**src/rtl/ctrl_pipe_if.sv**
```systemverilog
// ctrl_pipe_if: groups the signals between the IF/ID register, ctrl_pipe and the EX stage.
//   master: drives the ID-side inputs and receives the ID/EX controls and stall
//           (the IF/ID side plus the EX stage).
//   slave : ctrl_pipe itself.
//   ID-side inputs : id_valid, opcode, funct, rs, rt, hazard, flush
//   ID/EX controls : ALUOp, ExtType, IsImd, IsShift, Link, MemRead, MemWrite,
//                    NotEqual, RegWrite, PCSrc, MdStart, MdSel, md_busy
//   stall          : combinational hold request for the PC and IF/ID
interface ctrl_pipe_if #(
   parameter int unsigned ALUOP_W = 4
);
   logic               id_valid;
   logic [5:0]         opcode;
   logic [5:0]         funct;
   logic [4:0]         rs;
   logic [4:0]         rt;
   logic               hazard;
   logic               flush;
   logic [ALUOP_W-1:0] ALUOp;
   logic               ExtType;
   logic               IsImd;
   logic               IsShift;
   logic               Link;
   logic               MemRead;
   logic               MemWrite;
   logic               NotEqual;
   logic               RegWrite;
   logic [1:0]         PCSrc;
   logic               MdStart;
   logic               MdSel;
   logic               md_busy;
   logic               stall;

   modport master (
      output id_valid, opcode, funct, rs, rt, hazard, flush,
      input  ALUOp, ExtType, IsImd, IsShift, Link, MemRead, MemWrite,
             NotEqual, RegWrite, PCSrc, MdStart, MdSel, md_busy, stall
   );

   modport slave (
      input  id_valid, opcode, funct, rs, rt, hazard, flush,
      output ALUOp, ExtType, IsImd, IsShift, Link, MemRead, MemWrite,
             NotEqual, RegWrite, PCSrc, MdStart, MdSel, md_busy, stall
   );
endinterface

```
**src/rtl/ctrl_pipe.sv**
```systemverilog
// ctrl_pipe: ID-stage decode with a registered ID/EX control register, bubble
// insertion, flush, a MULT/DIV occupancy sequencer and structural stall.
//   clk, rst : rising-edge clock, synchronous active-high reset
//   bus      : ctrl_pipe_if.slave (ID-side inputs, ID/EX controls, md_busy, stall)
// Parameters: ALUOP_W (ALUOp width), MULDIV_LAT (MULT/DIV EX occupancy, 2..255).
// Optional macro LOAD_USE_DETECT_EN: adds internal load-use detection (ex_ld/ex_rt
// registers feeding the stall); without it load-use goes through the hazard port.
module ctrl_pipe #(
   parameter int unsigned ALUOP_W    = 4,
   parameter int unsigned MULDIV_LAT = 8
) (
   input  logic         clk,
   input  logic         rst,
   ctrl_pipe_if.slave   bus
);

   localparam int unsigned CNT_W = $clog2(MULDIV_LAT);
   localparam logic [CNT_W-1:0] CNT_LOAD = CNT_W'(MULDIV_LAT - 1);

   // opcodes
   localparam logic [5:0] OP_RTYPE = 6'h00;
   localparam logic [5:0] OP_J     = 6'h02;
   localparam logic [5:0] OP_JAL   = 6'h03;
   localparam logic [5:0] OP_BEQ   = 6'h04;
   localparam logic [5:0] OP_BNE   = 6'h05;
   localparam logic [5:0] OP_ADDI  = 6'h08;
   localparam logic [5:0] OP_ORI   = 6'h0D;
   localparam logic [5:0] OP_LUI   = 6'h0F;
   localparam logic [5:0] OP_LW    = 6'h23;
   localparam logic [5:0] OP_SW    = 6'h2B;
   // R-type funct codes
   localparam logic [5:0] F_SLL  = 6'h00;
   localparam logic [5:0] F_SRL  = 6'h02;
   localparam logic [5:0] F_SRA  = 6'h03;
   localparam logic [5:0] F_JR   = 6'h08;
   localparam logic [5:0] F_MFHI = 6'h10;
   localparam logic [5:0] F_MFLO = 6'h12;
   localparam logic [5:0] F_MULT = 6'h18;
   localparam logic [5:0] F_DIV  = 6'h1A;
   localparam logic [5:0] F_ADD  = 6'h20;
   localparam logic [5:0] F_SUB  = 6'h22;
   localparam logic [5:0] F_AND  = 6'h24;
   localparam logic [5:0] F_OR   = 6'h25;
   localparam logic [5:0] F_SLT  = 6'h2A;
   // ALU operations (0 is reserved for the NOP/bubble encoding)
   localparam logic [ALUOP_W-1:0] ALU_ADD  = ALUOP_W'(1);
   localparam logic [ALUOP_W-1:0] ALU_SUB  = ALUOP_W'(2);
   localparam logic [ALUOP_W-1:0] ALU_AND  = ALUOP_W'(3);
   localparam logic [ALUOP_W-1:0] ALU_OR   = ALUOP_W'(4);
   localparam logic [ALUOP_W-1:0] ALU_SLT  = ALUOP_W'(5);
   localparam logic [ALUOP_W-1:0] ALU_SLL  = ALUOP_W'(6);
   localparam logic [ALUOP_W-1:0] ALU_SRL  = ALUOP_W'(7);
   localparam logic [ALUOP_W-1:0] ALU_SRA  = ALUOP_W'(8);
   localparam logic [ALUOP_W-1:0] ALU_LUI  = ALUOP_W'(9);
   localparam logic [ALUOP_W-1:0] ALU_MFHI = ALUOP_W'(10);
   localparam logic [ALUOP_W-1:0] ALU_MFLO = ALUOP_W'(11);

   typedef struct packed {
      logic [ALUOP_W-1:0] alu_op;
      logic               ext_type;
      logic               is_imd;
      logic               is_shift;
      logic               link;
      logic               mem_read;
      logic               mem_write;
      logic               not_equal;
      logic               reg_write;
      logic [1:0]         pc_src;
      logic               md_start;
      logic               md_sel;
   } ctrl_t;

   typedef enum logic {IDLE, BUSY} md_state_e;

   ctrl_t            dec;
   logic             known;
   logic             md_is;
   logic             md_rd;
   ctrl_t            ctrl_d, ctrl_q;
   md_state_e        state_d, state_q;
   logic [CNT_W-1:0] cnt_d, cnt_q;
   logic             md_busy;
   logic             md_stall;
   logic             lu_stall;
   logic             stall;
   logic             bubble;

   // ---------------- decode ----------------
   always_comb begin
      dec   = '0;
      known = 1'b0;
      md_is = 1'b0;
      md_rd = 1'b0;
      case (bus.opcode)
         OP_RTYPE: begin
            known = 1'b1;
            case (bus.funct)
               F_ADD:  begin dec.alu_op = ALU_ADD; dec.reg_write = 1'b1; end
               F_SUB:  begin dec.alu_op = ALU_SUB; dec.reg_write = 1'b1; end
               F_AND:  begin dec.alu_op = ALU_AND; dec.reg_write = 1'b1; end
               F_OR:   begin dec.alu_op = ALU_OR;  dec.reg_write = 1'b1; end
               F_SLT:  begin dec.alu_op = ALU_SLT; dec.reg_write = 1'b1; end
               F_SLL:  begin dec.alu_op = ALU_SLL; dec.is_shift = 1'b1; dec.reg_write = 1'b1; end
               F_SRL:  begin dec.alu_op = ALU_SRL; dec.is_shift = 1'b1; dec.reg_write = 1'b1; end
               F_SRA:  begin dec.alu_op = ALU_SRA; dec.is_shift = 1'b1; dec.reg_write = 1'b1; end
               F_JR:   dec.pc_src = 2'd3;
               F_MULT: begin dec.md_start = 1'b1; md_is = 1'b1; end
               F_DIV:  begin dec.md_start = 1'b1; dec.md_sel = 1'b1; md_is = 1'b1; end
               F_MFHI: begin dec.alu_op = ALU_MFHI; dec.reg_write = 1'b1; md_rd = 1'b1; end
               F_MFLO: begin dec.alu_op = ALU_MFLO; dec.reg_write = 1'b1; md_rd = 1'b1; end
               default: known = 1'b0;
            endcase
         end
         OP_ADDI: begin known = 1'b1; dec.alu_op = ALU_ADD; dec.is_imd = 1'b1; dec.reg_write = 1'b1; end
         OP_ORI:  begin known = 1'b1; dec.alu_op = ALU_OR;  dec.is_imd = 1'b1; dec.reg_write = 1'b1; end
         OP_LUI:  begin known = 1'b1; dec.alu_op = ALU_LUI; dec.is_imd = 1'b1; dec.reg_write = 1'b1; end
         OP_LW:   begin
            known = 1'b1; dec.alu_op = ALU_ADD; dec.is_imd = 1'b1;
            dec.mem_read = 1'b1; dec.reg_write = 1'b1;
         end
         OP_SW:   begin known = 1'b1; dec.alu_op = ALU_ADD; dec.is_imd = 1'b1; dec.mem_write = 1'b1; end
         OP_BEQ:  begin known = 1'b1; dec.alu_op = ALU_SUB; dec.pc_src = 2'd1; end
         OP_BNE:  begin known = 1'b1; dec.alu_op = ALU_SUB; dec.pc_src = 2'd1; dec.not_equal = 1'b1; end
         OP_J:    begin known = 1'b1; dec.pc_src = 2'd2; end
         OP_JAL:  begin known = 1'b1; dec.pc_src = 2'd2; dec.link = 1'b1; dec.reg_write = 1'b1; end
         default: known = 1'b0;
      endcase
      // undefined encodings must stay all-zero, so ExtType is gated by a legal decode
      dec.ext_type = known & (bus.opcode != OP_ORI);
   end

   // ---------------- load-use detection ----------------
`ifdef LOAD_USE_DETECT_EN
   logic       ex_ld_d, ex_ld_q;
   logic [4:0] ex_rt_d, ex_rt_q;
   logic       uses_rs;
   logic       uses_rt;

   always_comb begin
      uses_rs = 1'b0;
      uses_rt = 1'b0;
      case (bus.opcode)
         OP_RTYPE: begin
            case (bus.funct)
               F_ADD, F_SUB, F_AND, F_OR, F_SLT, F_MULT, F_DIV: begin
                  uses_rs = 1'b1;
                  uses_rt = 1'b1;
               end
               F_SLL, F_SRL, F_SRA: uses_rt = 1'b1;
               F_JR:                uses_rs = 1'b1;
               default: ;
            endcase
         end
         OP_ADDI, OP_ORI, OP_LW: uses_rs = 1'b1;
         OP_BEQ, OP_BNE, OP_SW: begin
            uses_rs = 1'b1;
            uses_rt = 1'b1;
         end
         default: ;
      endcase
   end

   always_comb begin
      lu_stall = bus.id_valid & ex_ld_q & (ex_rt_q != '0) &
                 ((uses_rs & (bus.rs == ex_rt_q)) | (uses_rt & (bus.rt == ex_rt_q)));
   end

   // a bubble clears ex_ld, which is what limits the stall to one cycle per load
   always_comb begin
      ex_ld_d = bubble ? 1'b0 : dec.mem_read;
      ex_rt_d = bubble ? ex_rt_q : bus.rt;
   end

   always_ff @(posedge clk) begin
      if (rst) begin
         ex_ld_q <= 1'b0;
         ex_rt_q <= '0;
      end else begin
         ex_ld_q <= ex_ld_d;
         ex_rt_q <= ex_rt_d;
      end
   end
`else
   logic unused_regs;
   assign unused_regs = ^{bus.rs, bus.rt};

   always_comb begin
      lu_stall = 1'b0;
   end
`endif

   // ---------------- stall / bubble ----------------
   always_comb begin
      md_stall = bus.id_valid & (md_is | md_rd) & md_busy;
      stall    = (md_stall | lu_stall) & ~bus.flush;
      bubble   = ~bus.id_valid | bus.hazard | bus.flush | stall;
      ctrl_d   = bubble ? '0 : dec;
   end

   // ---------------- ID/EX register ----------------
   always_ff @(posedge clk) begin
      if (rst) begin
         ctrl_q <= '0;
      end else begin
         ctrl_q <= ctrl_d;
      end
   end

   // ---------------- MULT/DIV sequencer ----------------
   always_ff @(posedge clk) begin
      if (rst) begin
         state_q <= IDLE;
         cnt_q   <= '0;
      end else begin
         state_q <= state_d;
         cnt_q   <= cnt_d;
      end
   end

   always_comb begin
      state_d = state_q;
      cnt_d   = cnt_q;
      case (state_q)
         IDLE: begin
            if (md_is && !bubble) begin
               state_d = BUSY;
               cnt_d   = CNT_LOAD;
            end
         end
         BUSY: begin
            if (cnt_q == CNT_W'(1)) begin
               state_d = IDLE;
               cnt_d   = '0;
            end else begin
               cnt_d = cnt_q - CNT_W'(1);
            end
         end
         default: begin
            state_d = IDLE;
            cnt_d   = '0;
         end
      endcase
   end

   always_comb begin
      md_busy = (state_q == BUSY);
   end

   // ---------------- outputs ----------------
   always_comb begin
      bus.ALUOp    = ctrl_q.alu_op;
      bus.ExtType  = ctrl_q.ext_type;
      bus.IsImd    = ctrl_q.is_imd;
      bus.IsShift  = ctrl_q.is_shift;
      bus.Link     = ctrl_q.link;
      bus.MemRead  = ctrl_q.mem_read;
      bus.MemWrite = ctrl_q.mem_write;
      bus.NotEqual = ctrl_q.not_equal;
      bus.RegWrite = ctrl_q.reg_write;
      bus.PCSrc    = ctrl_q.pc_src;
      bus.MdStart  = ctrl_q.md_start;
      bus.MdSel    = ctrl_q.md_sel;
      bus.md_busy  = md_busy;
      bus.stall    = stall;
   end

endmodule

```
**src/flat_wrapper.sv**
```systemverilog
// flat-port wrapper written by rule: the top's interface ports become plain ports
module ctrl_pipe_flat 
#(
   parameter int unsigned ALUOP_W    = 4,
   parameter int unsigned MULDIV_LAT = 8
)
  (clk, rst, bus_id_valid, bus_opcode, bus_funct, bus_rs, bus_rt, bus_hazard, bus_flush, bus_ALUOp, bus_ExtType, bus_IsImd, bus_IsShift, bus_Link, bus_MemRead, bus_MemWrite, bus_NotEqual, bus_RegWrite, bus_PCSrc, bus_MdStart, bus_MdSel, bus_md_busy, bus_stall);
  ctrl_pipe_if #(.ALUOP_W(ALUOP_W)) bus_i ();
  input  logic clk;
  input  logic rst;
  input wire logic [$bits(bus_i.id_valid)-1:0] bus_id_valid;
  input wire logic [$bits(bus_i.opcode)-1:0] bus_opcode;
  input wire logic [$bits(bus_i.funct)-1:0] bus_funct;
  input wire logic [$bits(bus_i.rs)-1:0] bus_rs;
  input wire logic [$bits(bus_i.rt)-1:0] bus_rt;
  input wire logic [$bits(bus_i.hazard)-1:0] bus_hazard;
  input wire logic [$bits(bus_i.flush)-1:0] bus_flush;
  output wire logic [$bits(bus_i.ALUOp)-1:0] bus_ALUOp;
  output wire logic [$bits(bus_i.ExtType)-1:0] bus_ExtType;
  output wire logic [$bits(bus_i.IsImd)-1:0] bus_IsImd;
  output wire logic [$bits(bus_i.IsShift)-1:0] bus_IsShift;
  output wire logic [$bits(bus_i.Link)-1:0] bus_Link;
  output wire logic [$bits(bus_i.MemRead)-1:0] bus_MemRead;
  output wire logic [$bits(bus_i.MemWrite)-1:0] bus_MemWrite;
  output wire logic [$bits(bus_i.NotEqual)-1:0] bus_NotEqual;
  output wire logic [$bits(bus_i.RegWrite)-1:0] bus_RegWrite;
  output wire logic [$bits(bus_i.PCSrc)-1:0] bus_PCSrc;
  output wire logic [$bits(bus_i.MdStart)-1:0] bus_MdStart;
  output wire logic [$bits(bus_i.MdSel)-1:0] bus_MdSel;
  output wire logic [$bits(bus_i.md_busy)-1:0] bus_md_busy;
  output wire logic [$bits(bus_i.stall)-1:0] bus_stall;
  assign bus_i.id_valid = bus_id_valid;
  assign bus_i.opcode = bus_opcode;
  assign bus_i.funct = bus_funct;
  assign bus_i.rs = bus_rs;
  assign bus_i.rt = bus_rt;
  assign bus_i.hazard = bus_hazard;
  assign bus_i.flush = bus_flush;
  assign bus_ALUOp = bus_i.ALUOp;
  assign bus_ExtType = bus_i.ExtType;
  assign bus_IsImd = bus_i.IsImd;
  assign bus_IsShift = bus_i.IsShift;
  assign bus_Link = bus_i.Link;
  assign bus_MemRead = bus_i.MemRead;
  assign bus_MemWrite = bus_i.MemWrite;
  assign bus_NotEqual = bus_i.NotEqual;
  assign bus_RegWrite = bus_i.RegWrite;
  assign bus_PCSrc = bus_i.PCSrc;
  assign bus_MdStart = bus_i.MdStart;
  assign bus_MdSel = bus_i.MdSel;
  assign bus_md_busy = bus_i.md_busy;
  assign bus_stall = bus_i.stall;
  ctrl_pipe #(.ALUOP_W(ALUOP_W), .MULDIV_LAT(MULDIV_LAT)) u_core (.clk(clk), .rst(rst), .bus(bus_i));
endmodule
```
**config.mk**
```make
export PLATFORM = asap7
export DESIGN_NAME = ctrl_pipe_flat
export DESIGN_NICKNAME = d
export VERILOG_FILES = /design/src/rtl/ctrl_pipe_if.sv /design/src/rtl/ctrl_pipe.sv /design/src/flat_wrapper.sv
export SDC_FILE = /design/constraint.sdc
export NUM_CORES = 1
export LEC_CHECK = 0
export BUFFER_PORTS_ARGS = -buffer_cell BUFx2_ASAP7_75t_R
export CAP_MARGIN = 10
export CORE_UTILIZATION = 50
export CORNER = TC
export DETAILED_ROUTE_END_ITERATION = 16
export GPL_ROUTABILITY_DRIVEN = 0
export GPL_TIMING_DRIVEN = 0
export MAX_ROUTING_LAYER = M5
export PLACE_DENSITY = 0.89
export SYNTH_ARGS = -nofsm -noshare
export SYNTH_HDL_FRONTEND = slang
export SYNTH_SLANG_ARGS = --single-unit
```
**constraint.sdc**
```tcl
# times in ps, capacitances in fF
create_clock -name clk -period 497 [get_ports clk]
set_input_delay 124.25 -clock clk [delete_from_list [all_inputs] [get_ports clk]]
set_output_delay 124.25 -clock clk [all_outputs]
set_load 1 [all_outputs]
```
==> run metrics, run 1 <==
outcome finished, final reports clean; DP Wirelength 253 um; Worst Hold Launch u_core.cnt_q[2]; leakage approximately 0.019 uW; Pwr per Cell Area 3920 nW/um^2; Async S/R FF share, synth 0; Crit Path Class in2out; CP arrival around 280 ps; CP max-delay cell OR4x2; Reg clk slew, reported paths 33 ps; switching share of power 0.270; cell with the most instances after synthesis INVx1; final setup TNS 0 ps; crit path max fanout 6; crit-path max cell delay 58 ps; Peak VDD IR 2.85 mV; Max Fclk 2.50 GHz; final hold viol count 0; CTS sink count 20; share of cells above drive strength 1 0.385; later-pin clock latency in the skew report 46 ps; hold buffers post-CTS 0; Die Wd ~8 um; DRC viols 0; Yosys top cell by area DFFHQNx1; worst reg2reg setup slack ~250 ps; Reg area 5.83 sq um; Hold/Removal Path Class reg2reg; Slew @ Worst Pin ~62 ps; Mapped Area 17.6 sq um; CTS root buf BUFx2; final WL about 300 um; synth-to-layout area growth 19.8%; Worst Hold Path EP u_core.cnt_q[2]; R2R cell count 5; terminus of the critical flop-to-flop path u_core.bus.IsImd; register area share after synthesis 0.332; # fillers roughly 190; Most Used Layer, Global Route M3; Yosys reg bits 20; M4 usage 0.0124; die height 7.93 um; final hold slack 70.6 ps; final design utilization 0.631; M3 Routed Length roughly 140 um; Rows 21; Int Power 60.2 uW; Tot Pwr just over 80 uW; Post-Syn Instances 148; core area 33.4 sq um; Max clock buf depth 2; Flop pwr share 0.574; hold path depth 1; via count 1296; post-route clock period utilization 0.804; Netlist cell types 33; first-pass GRT wire length 510 um; M4 WL 21 um; max-slew violations 0; GR Util M3 0.131; worst relative slew slack 0.806; synth top area cells DFFHQNx1 33%, INVx1 7.7%, OA21x2 6.4%, OR3x1 4.5%, AND4x1 4.1%; port buffer count 27; multi-input logic area between 9 and 10 sq um; drt wl/cell 1.34 um; CTS H-tree lvls 1; RSZ-0062 raised after global routing no; largest net degree at the start of global routing 13; slack of the critical path roughly 97 ps; Post-CTS Setup Inserts 0; number of diodes 0; Die Outline Area 62.8 sq um; I/O pin total 45; critical register-to-register path startpoint u_core.bus.md_busy; WP data required 373 ps; ANT nets after route 0; Gates resized, CTS repair 0; Cell Chain, Critical Path BUFx2, OR4x2, NOR3x1, AND2x2, BUFx2; Yosys Warn Count 1; Total GRT Usage 0.0821; starting density of the core 0.526; Post-synth top cells 31 x INVx1, 20 x DFFHQNx1, 11 x OA21x2; CTS tree built; DR vias/cell slightly below 6; Worst setup SP type primary input; Pre-Repair DR Iteration Count 4; Main synth FF type DFFHQNx1; clk_skew 3.91 ps; Synth top area share 0.332; endpoints failing setup 0; initial detailed-routing violation count 26; Crit path top cell by count BUFx2; vias in the first global route 1298; min Tclk post-route roughly 400 ps; Synth Net Count approximately 180; Psw 22.3 uW; Clock power frac 0.258; Avg Cell Area, Syn 0.119 sq um; combinational share of power 0.168; CTS Buf Count 3; M2 Usage GRT 0.130; Crit. End Element primary output; GRT overflow 0; total of max-cap violations 0; Final #Nets 207; Place WS approximately 98 ps; WL M2 115 um
[per-stage QoR]
step,instance area (sq um),cells
final,21.1,221
after global routing,21.1,221
after CTS,21.1,221
after detailed placement,20.8,217
after global placement,20.8,217
after floorplan,17.6,148
[sequential cells by signal, summed over array words and instances, names as in the netlist]
signal,flops
u_core.bus.NotEqual,1
u_core.bus.md_busy,1
u_core.cnt_q,3
u_core.bus.MdSel,1
u_core.bus.MdStart,1
u_core.bus.IsImd,1
u_core.bus.IsShift,1
u_core.bus.PCSrc,2
u_core.bus.MemRead,1
u_core.bus.ExtType,1
u_core.bus.RegWrite,1
u_core.bus.ALUOp,4
u_core.bus.MemWrite,1
u_core.bus.Link,1
[layout by cell type, fill, tap and decap left out, types with 2 or more instances in the layout]
cell / n
OA211x2: 3
AOI21x1: 5
BUFx6f: 2
AND2x2: 6
DFFHQNx1: 20
OR3x1: 9
OR2x2: 2
INVx1: 31
OR5x1: 2
NAND2x1: 5
OAI21x1: 2
AND3x1: 6
NOR3x1: 2
AND5x1: 3
OA21x2: 11
NOR2x1: 7
AOI221x1: 2
AND4x1: 7
BUFx2: 35
AOI211x1: 2
AO21x1: 4
[routing by layer]
metal	part of all wire	up-vias
M6	0	0
M3	0.48	67
M2	0.39	650
M4	0.071	17
M1	-	562
M5	0.057	0
M7	0	-
[critical path, delay by kind of cell]
| family | cells | cell delay (ps) |
|---|---|---|
| buffers and inverters | 2 | 41 |
| and+or+nand+nor | 3 | 109 |
[how the worst max path moves through the flow]
stage	start	slack [ps]	endpoint
final	bus_opcode[5]	97	bus_stall
after global routing	bus_opcode[5]	95	bus_stall
after CTS	bus_opcode[5]	98	bus_stall
after detailed placement	bus_opcode[5]	98	bus_stall
after global placement	bus_opcode[5]	99	bus_stall
after floorplan	bus_opcode[3]	130	bus_stall
[cells by family after synthesis]
family                    synth area share
DFF                                  0.332
buffers and inverters                0.123
and+or+nand+nor                      0.298
AOI/OAI and AO/OA                    0.229
xor gates and xnor gates            0.0183
[layout make-up]
type	count	share of cell area
well taps	42	0.0582
plain buffers	8	0.0353
inverters	32	0.0672
clock buffers	3	0.0104
multi-input cells	88	0.455
repair buffers	27	0.0935
flip-flops and latches	20	0.277
clock inverters	1	0.00346
[power by group through the flow]
| stage | combinational, uW | sequential, uW | clock (uW) |
|---|---|---|---|
| 2_1_floorplan | 10.2 | 49.5 | 0 |
| 3_3_place_gp | 13.4 | 49.5 | 0 |
| 3_5_place_dp | 13.7 | 49.5 | 0 |
| 4_1_cts | 13.8 | 47.3 | 21.5 |
| 5_1_grt | 14.5 | 47.3 | 23.0 |
| 6_report | 13.8 | 47.3 | 21.3 |
(Power assumes the default switching activity.)
==> run 2: changes to the inputs <==
--- a/config.mk
+++ b/config.mk
@@ -7,13 +7,13 @@
 export LEC_CHECK = 0
 export BUFFER_PORTS_ARGS = -buffer_cell BUFx2_ASAP7_75t_R
 export CAP_MARGIN = 10
-export CORE_UTILIZATION = 50
+export CORE_UTILIZATION = 46
 export CORNER = TC
 export DETAILED_ROUTE_END_ITERATION = 16
 export GPL_ROUTABILITY_DRIVEN = 0
 export GPL_TIMING_DRIVEN = 0
 export MAX_ROUTING_LAYER = M5
-export PLACE_DENSITY = 0.89
+export PLACE_DENSITY = 0.87
 export SYNTH_ARGS = -nofsm -noshare
 export SYNTH_HDL_FRONTEND = slang
 export SYNTH_SLANG_ARGS = --single-unit
==> constraint.sdc (replaced) <==
# times in ps, capacitances in fF
create_clock -name clk -period 347 [get_ports clk]
set_input_delay 86.75 -clock clk [delete_from_list [all_inputs] [get_ports clk]]
set_output_delay 86.75 -clock clk [all_outputs]
set_load 1 [all_outputs]
==> run metrics, run 2 (synthesized netlist as in run 1, its figures left out) <==
outcome finished, final reports clean; commonest cells after routing, fill and taps aside 35 x BUFx2, 31 x INVx1, 20 x DFFHQNx1; crit-path max cell delay 58 ps; crit path from bus_opcode[5]; CTS sink count 20; Post-CTS Setup Inserts 0; Total GRT Usage 0.0720; GRT overflow 0; CTS H-tree lvls 1; initial detailed-routing violation count 6; Rows 22; Largest register FFs 4; commonest non-fill, non-tap cell in the layout BUFx2; CP arrival 237 ps; final hold viol count 0; Die Wd between 8 and 9 um; worst relative slew slack 0.811; later-pin clock latency in the skew report 45 ps; first-pass GRT wire length ~500 um; Max clock buf depth 2; Crit. End Element primary output; via count 1273; core area between 30 and 40 sq um; final WL ~280 um; Pwr per Cell Area about 5700 nW/um^2; CTS Buf Count 3; Final #Nets 207; RSZ-0062 raised after global routing no; synth-to-layout area growth 20.4%; Cell Chain, Critical Path BUFx2, OR4x2, NOR3x1, AND2x2, BUFx2; CP top delay family simple AND/OR/NAND/NOR gates; hold buffers post-CTS 0; DR vias/cell 5.71; CP Buf/Inv Count 2; port buffer count 27; critical register-to-register path startpoint u_core.bus.md_busy; highest routed metal layer M5; largest net degree at the start of global routing 12; crit path max fanout 6; Place WS 23.6 ps; share of cells above drive strength 1 0.385; endpoints failing setup 0; Max Fclk 3.09 GHz; M4 WL 14 um; final setup TNS 0 ps; vias in the first global route 1188; WL M2 about 120 um; WP data required roughly 260 ps; Gates resized, CTS repair 0; die height 8.18 um; post-route clock period utilization 0.933; min Tclk post-route ~320 ps; Pre-Repair DR Iteration Count 2; final hold slack 55.6 ps; Worst setup SP type primary input; DRC viols 0; Crit path top cell by count BUFx2; I/O pin total 45; M3 Routed Length 130 um; Slew @ Worst Pin just over 60 ps; CTS root buf BUFx2; CTS tree built; clk_skew 4.16 ps; leakage around 0.019 uW; number of diodes 0; max-slew violations 0; Die Outline Area 66.9 sq um; Peak VDD IR 1.81 mV; slack of the critical path roughly 23 ps; DP Wirelength 239 um; Reg clk slew, reported paths 32 ps; ANT nets after route 0; total of max-cap violations 0; Crit Path Class in2out; Worst Hold Launch rst; drt wl/cell around 1.3 um; starting density of the core 0.485; Hold/Removal Path Class in2reg; CP max-delay cell OR4x2
[run 2: worst paths after layout]
check | endpoint | slack (ps) | cells past startpoint
worst max-delay path | bus_stall | 23 | 5
worst max register to register | u_core.bus.IsImd | 101 | 5
worst min register to register | u_core.cnt_q[2] | 68 | 1
worst min-delay path | u_core.cnt_q[0] | 56 | 2
[run 2: report_power, final]
group / leakage [uW] / total [uW] / switching (uW) / internal (uW)
registers: 0.00437 / 67.8 / 0.0306 / 67.8
clock network: 0.000341 / 33.4 / 19.2 / 14.2
logic: 0.0142 / 19.6 / 11.4 / 8.26
total: 0.0189 / 121 / 30.6 / 90.2
[run 2: per-stage QoR]
step | util | cell area, sq um | std cells | total power [uW]
2_1_floorplan | - | 17.6 | 148 | 85.5
5_1_grt | 0.584 | 21.2 | 223 | 124
4_1_cts | 0.584 | 21.2 | 223 | 121
3_3_place_gp | 0.574 | 20.8 | 219 | 90.4
6_report | 0.584 | 21.2 | 223 | 121
3_5_place_dp | 0.574 | 20.8 | 219 | 90.5
[run 2: final cells by class]
type | count | area [sq um]
inverters | 32 | 1.41
fillers | 217 | 15.1
flip-flops and latches | 20 | 5.83
clock buffers | 4 | 0.335
well taps | 44 | 1.28
multi-input cells | 88 | 9.58
plain buffers | 8 | 0.744
repair buffers | 27 | 1.97
[run 2: layer usage]
| layer | vias up | track usage |
|---|---|---|
| M1 | 562 | - |
| M2 | 626 | 0.130 |
| M3 | 64 | 0.105 |
| M4 | 21 | 0.00495 |
| M5 | 0 | 0.0292 |
| M6 | 0 | - |
| M7 | - | - |
==> run 3: changes to the inputs <==
--- a/config.mk
+++ b/config.mk
@@ -12,7 +12,7 @@
 export DETAILED_ROUTE_END_ITERATION = 16
 export GPL_ROUTABILITY_DRIVEN = 0
 export GPL_TIMING_DRIVEN = 0
-export MAX_ROUTING_LAYER = M5
+export HOLD_SLACK_MARGIN = 15.0
 export PLACE_DENSITY = 0.87
 export SYNTH_ARGS = -nofsm -noshare
 export SYNTH_HDL_FRONTEND = slang
==> run metrics, run 3 (synthesized netlist as in run 1, its figures left out) <==
leakage 0.0189 uW; total of max-cap violations 0; DRC viols 0; slack of the critical path 23.1 ps; number of diodes 0; Crit Path Class in2out; final design utilization 0.584; Crit. End Element primary output; Tot Pwr between 100 and 150 uW; Die Outline Area 66.9 sq um; M3 Routed Length 131 um; M4 WL around 19 um; # fillers 217; largest net degree at the start of global routing 12; CTS root buf BUFx2; GRT overflow 0; Reg clk slew, reported paths between 30 and 40 ps; Slew @ Worst Pin 61.2 ps; Rows 22; worst reg2reg setup slack a little over 100 ps; WL M2 between 100 and 150 um; Pre-Repair DR Iteration Count 2; endpoints failing setup 0; Gates resized, CTS repair 0; WP data required 260 ps; die height ~8 um; Worst setup SP type primary input; hold buffers post-CTS 0; outcome finished, final reports clean; vias in the first global route 1196; Worst Hold Path EP u_core.cnt_q[0]; RSZ-0062 raised after global routing no; Die Wd 8.18 um; Max Fclk 3.09 GHz; core area 36.2 sq um; Final #Nets 207; final WL between 200 and 300 um; DR vias/cell 5.78; clk_skew 3.61 ps; Post-CTS Setup Inserts 0; hold path depth 2; Reg area 5.83 sq um; R2R cell count 5; Max clock buf depth 2; final hold viol count 0; share of cells above drive strength 1 0.385; CTS Buf Count 3; crit path max fanout 6; CTS tree built; Largest register FFs 4; drt wl/cell 1.26 um; worst relative slew slack 0.809; starting density of the core 0.485; multi-input logic area 9.58 sq um; Worst Hold Launch rst; Pwr per Cell Area 5700 nW/um^2; commonest non-fill, non-tap cell in the layout BUFx2; synth-to-layout area growth 20.4%; post-route clock period utilization 0.933; initial detailed-routing violation count 9; CTS H-tree lvls 1; final setup TNS 0 ps; min Tclk post-route 324 ps; via count between 1000 and 1500; first-pass GRT wire length about 490 um; port buffer count 27; commonest cells after routing, fill and taps aside 35 x BUFx2, 31 x INVx1, 20 x DFFHQNx1; Peak VDD IR 1.81 mV; CP arrival 237 ps; Place WS 23.6 ps; Total GRT Usage 0.0551; ANT nets after route 0; Hold/Removal Path Class in2reg; DP Wirelength ~240 um; terminus of the critical flop-to-flop path u_core.bus.IsImd; later-pin clock latency in the skew report between 40 and 50 ps; max-slew violations 0; CTS sink count 20; I/O pin total 45; critical register-to-register path startpoint u_core.bus.md_busy
## run 3: cell counts in the layout (fill, tap and decap cells not counted)
No cell type changed its count.
## run 3: per-layer routing
metal,track usage,share of wire,up-vias
M5,0.0286,0.057,0
M4,0.00929,0.068,21
M6,0,0,0
M2,0.126,0.40,637
M1,-,-,562
M3,0.106,0.47,68
M7,0,0,-
## run 3: critical path: stages
cell and delay (ps):
BUFx2 23, OR4x2 58, NOR3x1 26, AND2x2 24, BUFx2 18
## run 3: worst max path at each step
| stage | startpoint | end | slack [ps] | cells past startpoint |
|---|---|---|---|---|
| after floorplan | bus_opcode[3] | u_core.cnt_q[1] | 50 | 6 |
| after global placement | bus_opcode[5] | bus_stall | 23 | 5 |
| after detailed placement | bus_opcode[5] | bus_stall | 24 | 5 |
| after CTS | bus_opcode[5] | bus_stall | 23 | 5 |
| after global routing | bus_opcode[5] | bus_stall | 19 | 5 |
| final | bus_opcode[5] | bus_stall | 23 | 5 |
## run 3: final cells by class
type | count | area share
repair buffers | 27 | 0.0930
plain buffers | 8 | 0.0351
well taps | 44 | 0.0606
flip-flops and latches | 20 | 0.276
inverters | 32 | 0.0669
multi-input cells | 88 | 0.453
clock buffers | 4 | 0.0159
## run 3: report_power, final
part,switching (uW),internal [uW],leakage [uW]
Clock,19.0,14.2,0.000341
Combinational,11.4,8.26,0.0142
Sequential,0.0306,67.8,0.00437
## run 3: per-stage QoR
| stage | cell area [sq um] | std cells | hold slack, ps |
|---|---|---|---|
| 4_1_cts | 21.2 | 223 | 55.0 |
| 3_5_place_dp | 20.8 | 219 | 68.9 |
| 5_1_grt | 21.2 | 223 | 55.1 |
| 2_1_floorplan | 17.6 | 148 | 65.3 |
| 6_report | 21.2 | 223 | 56.0 |
| 3_3_place_gp | 20.8 | 219 | 67.7 |
